$ cat src/rtl/parking_pkg.sv
// Shared command encoding, FSM state type and blocked-pattern lookup for the parking sensor blocks.
package parking_pkg;

  typedef enum logic [1:0] {
    CMD_ENTER       = 2'b00,
    CMD_EXIT        = 2'b01,
    CMD_ENTER_ABORT = 2'b10,
    CMD_EXIT_ABORT  = 2'b11
  } cmd_e;

  typedef enum logic [2:0] {
    ST_IDLE = 3'd0,
    ST_PH1  = 3'd1,
    ST_PH2  = 3'd2,
    ST_PH3  = 3'd3,
    ST_GAP  = 3'd4
  } state_e;

  // Blocked beams {a,b} (1 = blocked). cmd[0] selects the direction: 0 = A first, 1 = B first.
  function automatic logic [1:0] blocked_pattern(input state_e st, input cmd_e c);
    logic b_first;
    logic [1:0] pat;
    b_first = c[0];
    case (st)
      ST_PH1:  pat = b_first ? 2'b01 : 2'b10;
      ST_PH2:  pat = 2'b11;
      ST_PH3:  pat = b_first ? 2'b10 : 2'b01;
      default: pat = 2'b00;
    endcase
    return pat;
  endfunction

endpackage

$ cat src/rtl/sensor_pattern_gen_phase_timer.sv
// Loadable down-counter; expire_c flags the last cycle of a loaded interval and the count stops at zero.
module phase_timer #(
  parameter int unsigned W = 4
) (
  input  logic         clk,
  input  logic         reset,
  input  logic         load,
  input  logic [W-1:0] load_val,
  output logic [W-1:0] count,
  output logic         expire_c
);

  always_ff @(posedge clk or negedge reset) begin
    if (!reset) begin
      count <= '0;
    end else if (load) begin
      count <= load_val;
    end else if (count != '0) begin
      count <= count - W'(1);
    end
  end

  assign expire_c = (count == W'(1));

endmodule

$ cat src/rtl/sensor_pattern_gen.sv
// Emulates the two active-low beam sensors of a parking gate for ENTER/EXIT and their aborted variants.
module sensor_pattern_gen
  import parking_pkg::*;
#(
  parameter int unsigned HOLD_CYCLES = 8,
  parameter int unsigned GAP_CYCLES  = 4
) (
  input  logic       clk,
  input  logic       reset,
  input  logic       req_valid,
  input  logic [1:0] cmd,
  output logic       req_ready,
  output logic       sensor_a,
  output logic       sensor_b,
  output logic       busy,
  output logic       done
);

  localparam int unsigned MAX_CYCLES = (HOLD_CYCLES > GAP_CYCLES) ? HOLD_CYCLES : GAP_CYCLES;
  localparam int unsigned TW         = $clog2(MAX_CYCLES + 1);
  localparam logic [TW-1:0] HOLD_LD  = TW'(HOLD_CYCLES);
  localparam logic [TW-1:0] GAP_LD   = TW'(GAP_CYCLES);

  state_e          state_q, state_d;
  cmd_e            cmd_q, cmd_d;
  logic            tmr_load;
  logic [TW-1:0]   tmr_val;
  logic [TW-1:0]   tmr_count;
  logic            tmr_expire;
  logic [1:0]      blk_d;
  logic            busy_d, done_d, ready_d;

  phase_timer #(.W(TW)) u_timer (
    .clk      (clk),
    .reset    (reset),
    .load     (tmr_load),
    .load_val (tmr_val),
    .count    (tmr_count),
    .expire_c (tmr_expire)
  );

  // Next state, timer control and next-cycle output values.
  always_comb begin
    state_d  = state_q;
    cmd_d    = cmd_q;
    tmr_load = 1'b0;
    tmr_val  = HOLD_LD;
    case (state_q)
      ST_IDLE: begin
        if (req_valid && req_ready) begin
          state_d  = ST_PH1;
          cmd_d    = cmd_e'(cmd);
          tmr_load = 1'b1;
        end
      end
      ST_PH1: begin
        if (tmr_expire) begin
          tmr_load = 1'b1;
          if (cmd_q[1]) begin
            state_d = ST_GAP;
            tmr_val = GAP_LD;
          end else begin
            state_d = ST_PH2;
          end
        end
      end
      ST_PH2: begin
        if (tmr_expire) begin
          state_d  = ST_PH3;
          tmr_load = 1'b1;
        end
      end
      ST_PH3: begin
        if (tmr_expire) begin
          state_d  = ST_GAP;
          tmr_load = 1'b1;
          tmr_val  = GAP_LD;
        end
      end
      ST_GAP: begin
        if (tmr_expire) begin
          state_d = ST_IDLE;
        end
      end
      default: state_d = ST_IDLE;
    endcase

    blk_d   = blocked_pattern(state_d, cmd_d);
    busy_d  = (state_d != ST_IDLE);
    ready_d = (state_d == ST_IDLE);
    // The coming GAP cycle is the last one when the count it will hold is 1.
    done_d  = (state_d == ST_GAP) &&
              (tmr_load ? (GAP_CYCLES == 32'd1) : (32'(tmr_count) == 32'd2));
  end

  always_ff @(posedge clk or negedge reset) begin
    if (!reset) begin
      state_q   <= ST_IDLE;
      cmd_q     <= CMD_ENTER;
      sensor_a  <= 1'b1;
      sensor_b  <= 1'b1;
      busy      <= 1'b0;
      done      <= 1'b0;
      req_ready <= 1'b1;
    end else begin
      state_q   <= state_d;
      cmd_q     <= cmd_d;
      sensor_a  <= ~blk_d[1];
      sensor_b  <= ~blk_d[0];
      busy      <= busy_d;
      done      <= done_d;
      req_ready <= ready_d;
    end
  end

endmodule

$ cat config.mk
export PLATFORM = asap7
export DESIGN_NAME = sensor_pattern_gen
export DESIGN_NICKNAME = d
export VERILOG_FILES = /design/src/rtl/parking_pkg.sv /design/src/rtl/sensor_pattern_gen_phase_timer.sv /design/src/rtl/sensor_pattern_gen.sv
export SDC_FILE = /design/constraint.sdc
export NUM_CORES = 1
export LEC_CHECK = 0
export ABC_AREA = 1
export BUFFER_PORTS_ARGS = -buffer_cell BUFx2_ASAP7_75t_R
export CAP_MARGIN = 20
export CORE_AREA = 1 1 7.4 7.6
export CORNER = BC
export CTS_BUF_LIST = BUFx2_ASAP7_75t_R BUFx4_ASAP7_75t_R BUFx8_ASAP7_75t_R
export CTS_CLUSTER_SIZE = 20
export DETAILED_ROUTE_END_ITERATION = 7
export DIE_AREA = 0 0 8.4 8.6
export MAX_ROUTING_LAYER = M5
export SLEW_MARGIN = 40
export SYNTH_ARGS = -nofsm -noshare
export SYNTH_HDL_FRONTEND = slang
export SYNTH_SLANG_ARGS = --single-unit
$ cat constraint.sdc
# times in ps, capacitances in fF
create_clock -name clk -period 195 [get_ports clk]
set_input_delay 29.25 -clock clk [delete_from_list [all_inputs] [get_ports clk]]
set_output_delay 29.25 -clock clk [all_outputs]
set_load 1 [all_outputs]
== Word-level counts from Yosys, hierarchy flattened ==
Index checks and enable logic that the tools add are counted.

* $add $sub $neg: 1
* Equal/unequal tests: 10
* Mux-type cells: 22
* Bitwise gates (word level): 2
* Reductions and logical operators: 9

{| class="wikitable"
|+ Operators by type and width
! cell !! count
|-
| 4-bit 2-to-1 mux || 5
|-
| 3-bit 2-to-1 mux || 6
|-
| 3-bit case mux with 5 select lines || 1
|-
| 3-bit by 2-bit == test with 1-bit output, second input constant || 4
|-
| 4-bit case mux with 2 select lines || 1
|-
| 3-bit by 1-bit == test with 1-bit output, second input constant || 2
|-
| 3-bit == test, second input constant || 2
|-
| 3-bit logical NOT || 2
|-
| 2-bit case mux with 3 select lines || 1
|-
| 1-bit 2-to-1 mux || 5
|-
| 4-bit by 1-bit == test with 1-bit output, second input constant || 1
|-
| 4-bit by 2-bit == test with 1-bit output, second input constant || 1
|-
| 2-bit 2-to-1 mux || 2
|-
| 4-bit nonzero test || 1
|-
| 4-bit by 1-bit subtractor with 4-bit output, second input constant || 1
|-
| 3-bit nonzero test || 1
|-
| 3-bit OR reduction || 1
|-
| 1-bit logical AND || 2
|-
| 1-bit inverter || 2
|-
| 1-bit case mux with 2 select lines || 1
|-
| 2-bit AND reduction || 1
|-
| 2-bit nonzero test || 1
|}

* Register bits after elaboration: 14
* Bits of input ports: 5
* Output and inout bits: 5

== Logic depth before layout (Yosys ltp) ==
Gate-level depths: netlist of the first run.

* Word-level depth: 6
* Gate-level depth with buffers: 9

== Modules after synthesis ==
A second synthesis of the first run with hierarchy kept.

* Cells, all modules: 104
* Area, all modules: 13.968 sq um

{| class="wikitable"
|+ Modules (own cells, without submodules)
! module !! times used !! cells each !! area each (sq um) !! sequential area each (sq um)
|-
| sensor_pattern_gen || 1 || 73 || 9.739 || 3.791
|-
| phase_timer || 1 || 31 || 4.228 || 1.516
|}

== Least setup slack after synthesis of the first run ==
OpenSTA, ideal clock, no wires.

* Path type: register to register
* Start point: reg state_q[2]
* End point: reg sensor_a
* Arrival time: 164.6 ps
* Data required time: 180.3 ps
* Slack: 15.7 ps
* Stages on the path, launching flop included: 8
* Period minus slack after synthesis: 179.3 ps
* Cells stage by stage: DFFASRHQNx1 INVx4 NOR2x2 INVx2 OAI21x1 AOI21x1 NOR2x1 XOR2x2

* Cells in the longest elaborated chain, start to end: 5

{| class="wikitable"
|+ RTL lines
! what !! RTL line !! RTL
|-
| start, declared || sensor_pattern_gen.sv:24 || <nowiki>state_e state_q, state_d;</nowiki>
|-
| start signal, assigned || sensor_pattern_gen.sv:106 || <nowiki>state_q <= state_d;</nowiki>
|-
| 3-bit == test, or another cell as far along || sensor_pattern_gen.sv:48 || <nowiki>case (state_q)</nowiki>
|-
| 3-bit case mux with 5 select lines / 1-bit 2-to-1 mux (equally long branches) || sensor_pattern_gen.sv:48 ||
|-
| 3-bit by 2-bit == test with 1-bit output, or another cell as far along || parking_pkg.sv:24 || <nowiki>case (st)</nowiki>
|-
| 2-bit case mux with 3 select lines * || parking_pkg.sv:24 ||
|-
| 1-bit inverter * || sensor_pattern_gen.sv:108 || <nowiki>sensor_a <= ~blk_d[1];</nowiki>
|-
| end signal, assigned || sensor_pattern_gen.sv:108 ||
|-
| end, declared || sensor_pattern_gen.sv:13 || <nowiki>output logic sensor_a,</nowiki>
|}

Every way passes the cells marked *; elsewhere a longest branch is shown, timed or not.
A chain may end at the register's enable or synchronous reset.

== Final worst setup path of the first run ==
* Start point: reg u_timer.count[0]
* End point: reg sensor_a

* Cells in the longest elaborated chain, start to end: 6

{| class="wikitable"
|+ RTL lines
! what !! RTL line !! RTL
|-
| start, declared || sensor_pattern_gen_phase_timer.sv:9 || <nowiki>output logic [W-1:0] count,</nowiki>
|-
| start signal, assigned || sensor_pattern_gen_phase_timer.sv:17 || <nowiki>count <= load_val;</nowiki>
|-
| start signal, assigned || sensor_pattern_gen_phase_timer.sv:19 || <nowiki>count <= count - W'(1);</nowiki>
|-
| 4-bit by 1-bit == test with 1-bit output * || sensor_pattern_gen_phase_timer.sv:23 || <nowiki>assign expire_c = (count == W'(1));</nowiki>
|-
| 3-bit 2-to-1 mux, on equally long branches || -- ||
|-
| 3-bit case mux with 5 select lines * || sensor_pattern_gen.sv:48 ||
|-
| 3-bit by 2-bit == test with 1-bit output / 3-bit by 1-bit == test with 1-bit output (equally long branches) || parking_pkg.sv:24 ||
|-
| 2-bit case mux with 3 select lines * || parking_pkg.sv:24 ||
|-
| 1-bit inverter * || sensor_pattern_gen.sv:108 ||
|}

Marked as above.

==> results of run 1 <==
layer usage:
layer	global-route usage [%]	share of wire, %
M3	7.82	52
M6	-	0
M4	1.24	3.6
M2	7.84	41
M7	-	0
M5	1.40	2.5
cell families after synthesis:
family	synth area share (%)
other cells	0.325
buf+inv	10.1
simple gates	37.6
flops	39.4
compound gates	7.90
xor+xnor	4.76
where the power goes:
part	total, mW	internal, mW	switching, mW
Combinational	0.523	0.233	0.290
Sequential	0.228	0.181	0.0478
Clock	0.0811	0.0438	0.0373
Total	0.833	0.458	0.375
how the worst max path moves through the flow:
stage                           to  slack [ps]        startpoint
after floorplan           sensor_a          16        state_q[2]
after global placement    sensor_b          20  u_timer.count[0]
after detailed placement  sensor_b          17  u_timer.count[0]
after CTS                 sensor_a          15  u_timer.count[0]
after global routing      sensor_a           8  u_timer.count[0]
final                     sensor_a          15  u_timer.count[0]
registers in the layout, indices dropped and copies added, names as in the netlist:
register / cells
u_timer.count: 4
state_q: 3
cmd_q: 2
busy: 1
done: 1
req_ready: 1
sensor_a: 1
sensor_b: 1
layout by cell type (no fill, tap or decap), types with 3 or more instances in the layout:
cell type    instances
DFFASRHQNx1         14
TIEHIx1             14
INVx1               13
BUFx2               13
NAND2x1             10
NOR2x1               9
NOR2x2               6
NAND2x2              6
NAND3x1              5
BUFx3                5
INVx2                3
OAI21x1              3
XOR2x2               3
AO21x1               3
worst max-delay path, stage by stage (launching register included):
cell and delay [ps]:
DFFASRHQNx1 59, INVx4 9, NAND2x2 13, NOR2x2 17, NAND2x1 12, NOR2x1 12, NOR2x2 16, XOR2x2 28
timing repair:
item | CTS | global route
gates resized for setup | 0 | 0
setup endpoints to repair | 0 | 0
hold endpoints to repair | 0 | 6
hold buffers | 0 | 1
cell type report:
type / count / area [um2]
fill: 204 / 24.6
multi-input combinational: 56 / 6.77
sequential: 14 / 5.31
tap: 48 / 1.40
timing repair buffer: 15 / 1.17
inverter: 20 / 1.06
tie: 14 / 0.612
clock buffer: 4 / 0.394
metrics by stage:
stage | util (%) | area (um2) | worst slack, ps | power, mW | hold slack, ps
3_5_place_dp | 39.3 | 16.2 | 16.7 | 0.760 | 35.1
2_1_floorplan | - | 14.0 | 15.7 | 0.691 | 3.46
3_3_place_gp | 39.3 | 16.2 | 20.1 | 0.754 | 35.0
5_1_grt | 40.5 | 16.7 | 8.41 | 0.866 | 6.98
6_report | 40.5 | 16.7 | 14.8 | 0.833 | 7.23
4_1_cts | 40.3 | 16.6 | 14.9 | 0.840 | 0.171
==> out/metrics.yaml, run 1 <==
status: "finished, final reports clean"
critPathRequiredTime_ps: 215
grt_max_degree: 15
layout-drive-gt1-share_pct: 39.0
yosys_warnings: 1
maxCapViolCount: 0
instances_no_fill: 171
yosysSeqAreaShare_pct: 39.4
irDropWorstVdd_mv: 6.78
setup_violations: 0
netlist_area_um2: 13.5
grt_pass1_vias: 837
reg2reg_slack_ps: 15
async_reset_ff_share_pct: 100
regToRegEndpoint: "sensor_a"
worstSkewPairLatency_ps: 32
synth.avg_cell_area_um2: 0.145
synth.top_cell.area_share_pct: 39.4
place_hpwl_um: 166
fin_tns_setup_ps: 0
cp-end-kind: "flop"
wl_m3_um: 103
track_usage_pct: 4.91
fin_skew_ps: 3.23
m4WireLength_um: 7
fp-row-count: 24
areaGrowthSynthToFinish_pct: 24.0
reg2regPathDepth: 7
rsz0062_at_grt: "false"
cts_made_buffers: 3
hold_end: "cmd_q[1]"
reg2reg_from: "u_timer.count[0]"
min_from: "cmd[1]"
avgRoutedWirePerCell_um: 1.15
dp.cells: 166
worst_pin_slew_ps: 49.2
cts_sinks: 14
initial_core_util_pct: 32.6
dieArea_um2: 72.2
ys.flop_type: "DFFASRHQNx1"
clockBufferDepth: 2
postCtsSetupRepairBufs: 0
wl_m2_um: 81
ios: 10
path_max_fanout: 5
p_per_area_nw_per_um2: 49900
ys_ff_latch: 14
h-tree-depth: 1
cts_root_buf: "BUFx2"
synthTopCellsByArea: "DFFASRHQNx1 39%, NAND2x1 6.5%, NAND2x2 6.5%"
ys_top_cells_by_count: "14 x DFFASRHQNx1, 13 x INVx1, 10 x NAND2x1"
total_leakage_power_nw: 8.49
tritoncts: "built"
gr-total-overflow: 0
fp.coreArea_um2: 41.3
gp_congestion: 0.506
maxSlewViolCount: 0
drc: 0
yosysMostFrequentCell: "DFFASRHQNx1"
die_h_um: 8.60
finalHoldViolations: 0
slew_headroom_pct: 84.6
num_vias: 786
min_period_over_period_pct: 92.4
ant_nets: 0
startpoint_type: "flop"
synth_cell_types: 23
drt_iter0_drc: 8
hp-class: "input pin to flop"
syn-instance-count: 93
grt_first_pass_wirelength_um: 336
die-width_um: 8.40
firstDrtPassIters: 2
worstPathArrival_ps: 200
fin_crit_ps: 180
fmax_ghz: 5.55
drt-total-wl_um: 197
critical_path_class: "flop to flop"
path_clk_slew_ps: 21
nets: 129
via_per_inst: 4.60
synth_top_area_cell: "DFFASRHQNx1"
whs_path_depth: 2
port_buffers: 9
antenna_cells: 0
Note: power is estimated with default switching activity, not from simulation.
==> inputs of run 2 (changes only) <==
CORE_AREA = 1 1 6.6 6.8   (was 1 1 7.4 7.6)
DIE_AREA = 0 0 7.6 7.8   (was 0 0 8.4 8.6)
==> run 2 against run 1 <==
Global-route usage increased by 0.99 points. Clock-buffer cell count decreased by 1. Cell area decreased by 2.5%. Flip-flop and latch count did not move. Non-clock buffer count fell by 1. Register-to-register slack barely moved. Utilization rose by 11 points. Clock skew down 1.3 ps. Largest power group unchanged. Highest routed layer unchanged.
==> out/metrics.yaml, run 2 (same netlist as run 1, synthesis figures left out) <==
worst-path-stages: 6  # -1
finalHoldViolations: 0  # unchanged
worstSkewPairLatency_ps: 31  # -2 ps
irDropWorstVdd_mv: 16.9  # +150%
dieArea_um2: 59.3  # -18%
switchingPower_mw: 0.368  # -1.8%
startpoint_type: "flop"
fmax_ghz: 5.53  # -0.40%
worst-path-buf-inv: 1  # unchanged
power_frac_comb_pct: 65.1  # +2.3 points
maxSlewViolCount: 0  # unchanged
critPathRequiredTime_ps: 213  # -2 ps
status: "finished, final reports clean"
wl_m2_um: 71  # -12%
cts_made_buffers: 3  # unchanged
initial_core_util_pct: 42.7  # +10 points
min_period_over_period_pct: 92.8  # +0.37 points
die_h_um: 7.80  # -9.3%
port_buffers: 9  # unchanged
routed.top_layer: "M5"
holdWs_ps: 1.81  # -5.42 ps
cts_hold_buf: 0  # unchanged
path_max_fanout: 5  # unchanged
m4WireLength_um: 7  # unchanged
fin_tns_setup_ps: 0  # unchanged
path_clk_slew_ps: 17  # -4 ps
reg2regPathDepth: 6  # -1
fin_skew_ps: 1.91  # -1.32 ps
cp-end-kind: "flop"
track_usage_pct: 5.91  # +0.99 points
cts_root_buf: "BUFx2"
reg_top3: "u_timer.count (4), state_q (3), cmd_q (2)"
setup_violations: 0  # unchanged
rsz0062_at_grt: "false"
clockBufferDepth: 2  # unchanged
total_leakage_power_nw: 8.30  # -2.3%
fin_crit_ps: 181  # +0.719 ps
antenna_cells: 0  # unchanged
power_frac_seq_pct: 28.2  # +0.8 points
hp-class: "input pin to asynchronous set/reset pin"
fp-row-count: 21  # -13%
wl_m3_um: 99  # -3.9%
swShare_pct: 46.1  # +1.1 points
intPower_mw: 0.430  # -6.0%
critical_path_class: "flop to flop"
tritoncts: "built"
drc: 0  # unchanged
drt_iter0_drc: 1  # -7
setup_slack_ps: 14.1  # -0.719 ps
final_cell_mix: "14 x DFFASRHQNx1, 14 x TIEHIx1, 13 x INVx1, 12 x BUFx2, 10 x NAND2x1"
avgRoutedWirePerCell_um: 1.15  # -0.42%
ant_nets: 0  # unchanged
registers.top_by_ff_count: "u_timer.count"
via_per_inst: 4.57  # -0.56%
gr-total-overflow: 0  # unchanged
layout-drive-gt1-share_pct: 38.0  # -1.0 points
grt_first_pass_wirelength_um: 333  # -0.89%
cts_resized: 0  # unchanged
p_per_area_nw_per_um2: 49000  # -1.6%
cts_sinks: 14  # unchanged
pwr-share-clk_pct: 6.7  # -3.0 points
areaGrowthSynthToFinish_pct: 20.9
path_cells: "BUFx3 -> NAND3x1 -> NAND2x1 -> AOI21x1 -> NOR2x1 -> XOR2x2"
fp.coreArea_um2: 31.5  # -24%
ios: 10  # unchanged
place_hpwl_um: 158  # -4.8%
worstPathArrival_ps: 199  # about the same
slew_headroom_pct: 84.8  # +0.19 points
max_stage_delay_ps: 61  # +2 ps
critical_path.top_delay_family: "flip-flops"
cp_slowest_cell: "DFFASRHQNx1"
postCtsSetupRepairBufs: 0  # unchanged
worst_pin_slew_ps: 48.6  # -0.603 ps
firstDrtPassIters: 2  # unchanged
grt_pass1_vias: 798  # -4.7%
num_vias: 745  # -5.2%
nets: 128  # -0.78%
drt-total-wl_um: 187  # -5.1%
post-place-ws_ps: 17.2  # +0.466 ps
die-width_um: 7.60  # -9.5%
largest_register_ffs: 4  # unchanged
gp_congestion: 0.539  # +6.5%
h-tree-depth: 1  # unchanged
maxCapViolCount: 0  # unchanged
grt_max_degree: 15  # unchanged
## run 2: cell types whose count changed in the layout (fill, tap and decap cells not counted)
cell / delta
BUFx2: -1
BUFx8: -1
## run 2: worst reg2reg max path, stage by stage (launching register included)
cell,delay (ps)
DFFASRHQNx1,61
BUFx3,24
NAND3x1,12
NAND2x1,9
AOI21x1,22
NOR2x1,14
XOR2x2,25
## run 2: final cells by class
type / count / area, um2
multi-input combinational: 56 / 6.77
inverter: 20 / 1.06
tap: 42 / 1.22
tie: 14 / 0.612
fill: 169 / 15.3
sequential: 14 / 5.31
clock buffer: 3 / 0.219
timing repair buffer: 14 / 1.09
## run 2: per-stage QoR
step / area (um2) / total power [mW] / std cells / utilization, %
3_3_place_gp: 16.1 / 0.749 / 160 / 50.9
3_5_place_dp: 16.1 / 0.753 / 160 / 50.9
2_1_floorplan: 14.0 / 0.691 / 106 / -
5_1_grt: 16.3 / 0.833 / 163 / 51.6
4_1_cts: 16.3 / 0.807 / 163 / 51.6
6_report: 16.3 / 0.799 / 163 / 51.6
## run 2: final timing paths
| path | start | to | slack (ps) |
|---|---|---|---|
| worst max-delay path | state_q[2] | sensor_a | 14 |
| worst min-delay path | reset | cmd_q[1] | 2 |
| worst max register to register | state_q[2] | sensor_a | 14 |
| worst min register to register | cmd_q[0] | cmd_q[0] | 53 |
| max in group asynchronous | reset | req_ready | 166 |
| min in group clk | cmd[1] | cmd_q[1] | 10 |
## run 2: routing by layer
metal,up-vias,GRT usage [%]
M7,-,-
M1,317,-
M6,0,-
M5,0,1.89
M3,21,9.67
M2,397,9.03
M4,10,1.52
## run 2: power groups by stage
stage / clock, mW / combinational (mW) / sequential (mW)
finish: 0.0533 / 0.520 / 0.226
global route: 0.0575 / 0.548 / 0.228
CTS: 0.0550 / 0.526 / 0.226
detailed placement: 0 / 0.524 / 0.229
global placement: 0 / 0.520 / 0.229
floorplan: 0 / 0.459 / 0.232
==> inputs of run 3 (changes only) <==
ABC_AREA = not set   (was 1)
CORE_AREA = 1 1 6.3 6.5   (was 1 1 6.6 6.8)
DIE_AREA = 0 0 7.3 7.5   (was 0 0 7.6 7.8)
==> run 3 against run 2 <==
First-iteration DRC count increased to 20 times the previous value. Global-route usage about the same. Cell count decreased by 12%. Wire length decreased by 1.6%. Worst setup slack got worse by 3.8 ps. Critical path depth decreased by 1. Flip-flop and latch count unchanged. Sequential power increased by 8.8%. Maximum frequency decreased by 2.1%. Highest routed layer unchanged. Largest cell class unchanged. Critical path type unchanged.
==> out/metrics.yaml, run 3 <==
status: "finished, final reports clean"
slew_headroom_pct: 82.6  # -2.2 points
postCtsSetupRepairBufs: 0  # unchanged
gr-total-overflow: 0  # unchanged
gp_congestion: 0.531  # -1.5%
setup_violations: 0  # unchanged
rsz0062_at_grt: "false"
post-place-ws_ps: 14.2  # -2.97 ps
total_leakage_power_nw: 7.06  # -15%
worstSkewPairLatency_ps: 32  # about the same
clockBufferDepth: 2  # unchanged
fin_tns_setup_ps: 0  # unchanged
yosysMostFrequentCell: "DFFASRHQNx1"
path_max_fanout: 6  # +1
ys.flop_type: "DFFASRHQNx1"
wl_m3_um: 92  # -7.1%
syn-instance-count: 79  # -15%
track_usage_pct: 5.90  # about the same
setup_slack_ps: 10.3  # -3.79 ps
ys_top_cells_by_count: "14 x DFFASRHQNx1, 11 x INVx1, 6 x AND2x2, 6 x AND3x1, 6 x NAND2x1"
die-width_um: 7.30  # -3.9%
antenna_cells: 0  # unchanged
h-tree-depth: 1  # unchanged
dieArea_um2: 54.8  # -7.6%
synth.avg_cell_area_um2: 0.153  # +5.9%
critPathRequiredTime_ps: 214  # about the same
ios: 10  # unchanged
num_vias: 748  # +0.40%
grt_first_pass_wirelength_um: 305  # -8.4%
fin_crit_ps: 185  # +3.79 ps
netlist_area_um2: 12.1  # -10%
maxCapViolCount: 0  # unchanged
m4WireLength_um: 13  # +86%
critical_path_class: "flop to flop"
synthTopCellsByArea: "DFFASRHQNx1 44%, NAND3x2 4.8%, AND2x2 4.3%"
ys_ff_latch: 14  # unchanged
die_h_um: 7.50  # -3.8%
registers.top_by_ff_count: "u_timer.count"
path_cells: "AND3x4 -> AND4x1 -> OR3x4 -> INVx5 -> OR3x2"
async_reset_ff_share_pct: 100  # unchanged
reg2reg_slack_ps: 10  # -4 ps
irDropWorstVdd_mv: 14.4  # -15%
grt_pass1_vias: 701  # -12%
cts_made_buffers: 3  # unchanged
fin_skew_ps: 1.93  # +0.0252 ps
cp-end-kind: "flop"
reg_top3: "u_timer.count (4), state_q (3), cmd_q (2)"
drt_iter0_drc: 20  # +19
via_per_inst: 5.19  # +14%
path_clk_slew_ps: 19  # about the same
wl_m2_um: 71  # unchanged
ant_nets: 0  # unchanged
fp.coreArea_um2: 28.3  # -10%
worstPathArrival_ps: 204  # +5 ps
drt-total-wl_um: 184  # -1.6%
yosysSeqAreaShare_pct: 43.8  # +4.4 points
cts_sinks: 14  # unchanged
grt_use_m2_pct: 9.59  # +0.55 points
areaGrowthSynthToFinish_pct: 20.9  # about the same
avgRoutedWirePerCell_um: 1.28  # +11%
dp.cells: 139  # -13%
initial_core_util_pct: 42.8  # +0.12 points
cts_root_buf: "BUFx2"
p_per_area_nw_per_um2: 49200  # +0.36%
yosys_warnings: 1  # unchanged
use_m4_pct: 1.90  # +0.38 points
largest_register_ffs: 4  # unchanged
critical_path.top_delay_family: "simple AND/OR/NAND/NOR gates"
fmax_ghz: 5.42  # -2.1%
grt_max_degree: 15  # unchanged
hp-class: "input pin to flop"
synth_cell_types: 27  # +17%
tritoncts: "built"
port_buffers: 9  # unchanged
grt_use_m3_pct: 8.53  # -1.1 points
maxSlewViolCount: 0  # unchanged
final_cell_mix: "14 x DFFASRHQNx1, 14 x TIEHIx1, 13 x BUFx2, 11 x INVx1"
synth.top_cell.area_share_pct: 43.8  # +4.4 points
fp-row-count: 20  # -4.8%
grt_busiest_layer: "M2"
place_hpwl_um: 144  # -9.0%
synth_top_area_cell: "DFFASRHQNx1"
cp_slowest_cell: "DFFASRHQNx1"
worst_pin_slew_ps: 55.7  # +7.07 ps
firstDrtPassIters: 2  # unchanged
nets: 110  # -14%
min_period_over_period_pct: 94.7  # +1.9 points
drc: 0  # unchanged
max_stage_delay_ps: 65  # +3 ps
finalHoldViolations: 0  # unchanged
worst-path-buf-inv: 1  # unchanged
layout-drive-gt1-share_pct: 32.7  # -5.3 points
instances_no_fill: 144  # -12%
startpoint_type: "flop"
-- run 3: cell types whose count changed in the layout (fill, tap and decap cells not counted), sizes merged, moves of 3 or more --
cell / change
OR4: +3
XOR2: -3
AO32: +3
INV: -8
NOR2: -13
OAI21: -3
NAND3: -4
AND3: +6
AND2: +4
NAND2: -9
-- run 3: routing by layer --
metal / vias up / part of all wire, %
M1: 298 / -
M4: 10 / 7.1
M3: 32 / 50
M5: 0 / 3.8
M6: 0 / 0
M2: 408 / 39
M7: - / 0
-- run 3: layout make-up --
class | count | area [um2]
multi-input cells | 49 | 5.77
fillers | 152 | 13.6
well taps | 40 | 1.17
flip-flops and latches | 14 | 5.31
clock buffers | 4 | 0.394
inverters | 12 | 0.583
repair buffers | 11 | 0.816
tie cells | 14 | 0.612
-- run 3: worst paths after layout --
path,from,to,cells after the start
min in group asynchronous,reset,cmd_q[0],2
worst max register to register,u_timer.count[2],busy,5
worst min register to register,cmd_q[1],cmd_q[1],2
worst max-delay path,u_timer.count[2],busy,5
worst min-delay path,cmd[1],cmd_q[1],2
max in group asynchronous,reset,req_ready,2
-- run 3: report_power, final --
group | switching, mW | internal (mW) | leakage, nW
combinational | 0.182 | 0.214 | 5.17
sequential | 0.0646 | 0.181 | 1.62
clock | 0.0360 | 0.0437 | 0.283
total | 0.283 | 0.439 | 7.06
-- run 3: metrics by stage --
stage / instance area, um2 / power, mW / hold slack [ps] / util (%)
after CTS: 14.6 / 0.725 / 0.421 / 51.5
after detailed placement: 14.2 / 0.645 / 35.1 / 50.2
after global placement: 14.2 / 0.644 / 34.8 / 50.2
final: 14.7 / 0.721 / 10.1 / 51.8
after global routing: 14.7 / 0.748 / 8.52 / 51.8
after floorplan: 12.7 / 0.614 / 3.46 / -
-- run 3: timing repair --
action | CTS | global route
setup endpoints to repair | 0 | 0
hold endpoints to repair | 0 | 4
gates resized for setup | 0 | 0
hold buffers | 0 | 1
-- run 3: cell families after synthesis --
group           synth area share [%]
xor+xnor                        4.21
other cells                    0.361
flops                           43.8
simple gates                    32.3
compound gates                  11.2
buf+inv                         8.18
-- run 3: worst reg2reg max path, stage by stage (launching register included) --
cell         delay (ps)
DFFASRHQNx1          65
AND3x4               35
AND4x1               14
OR3x4                39
INVx5                 8
OR3x2                12
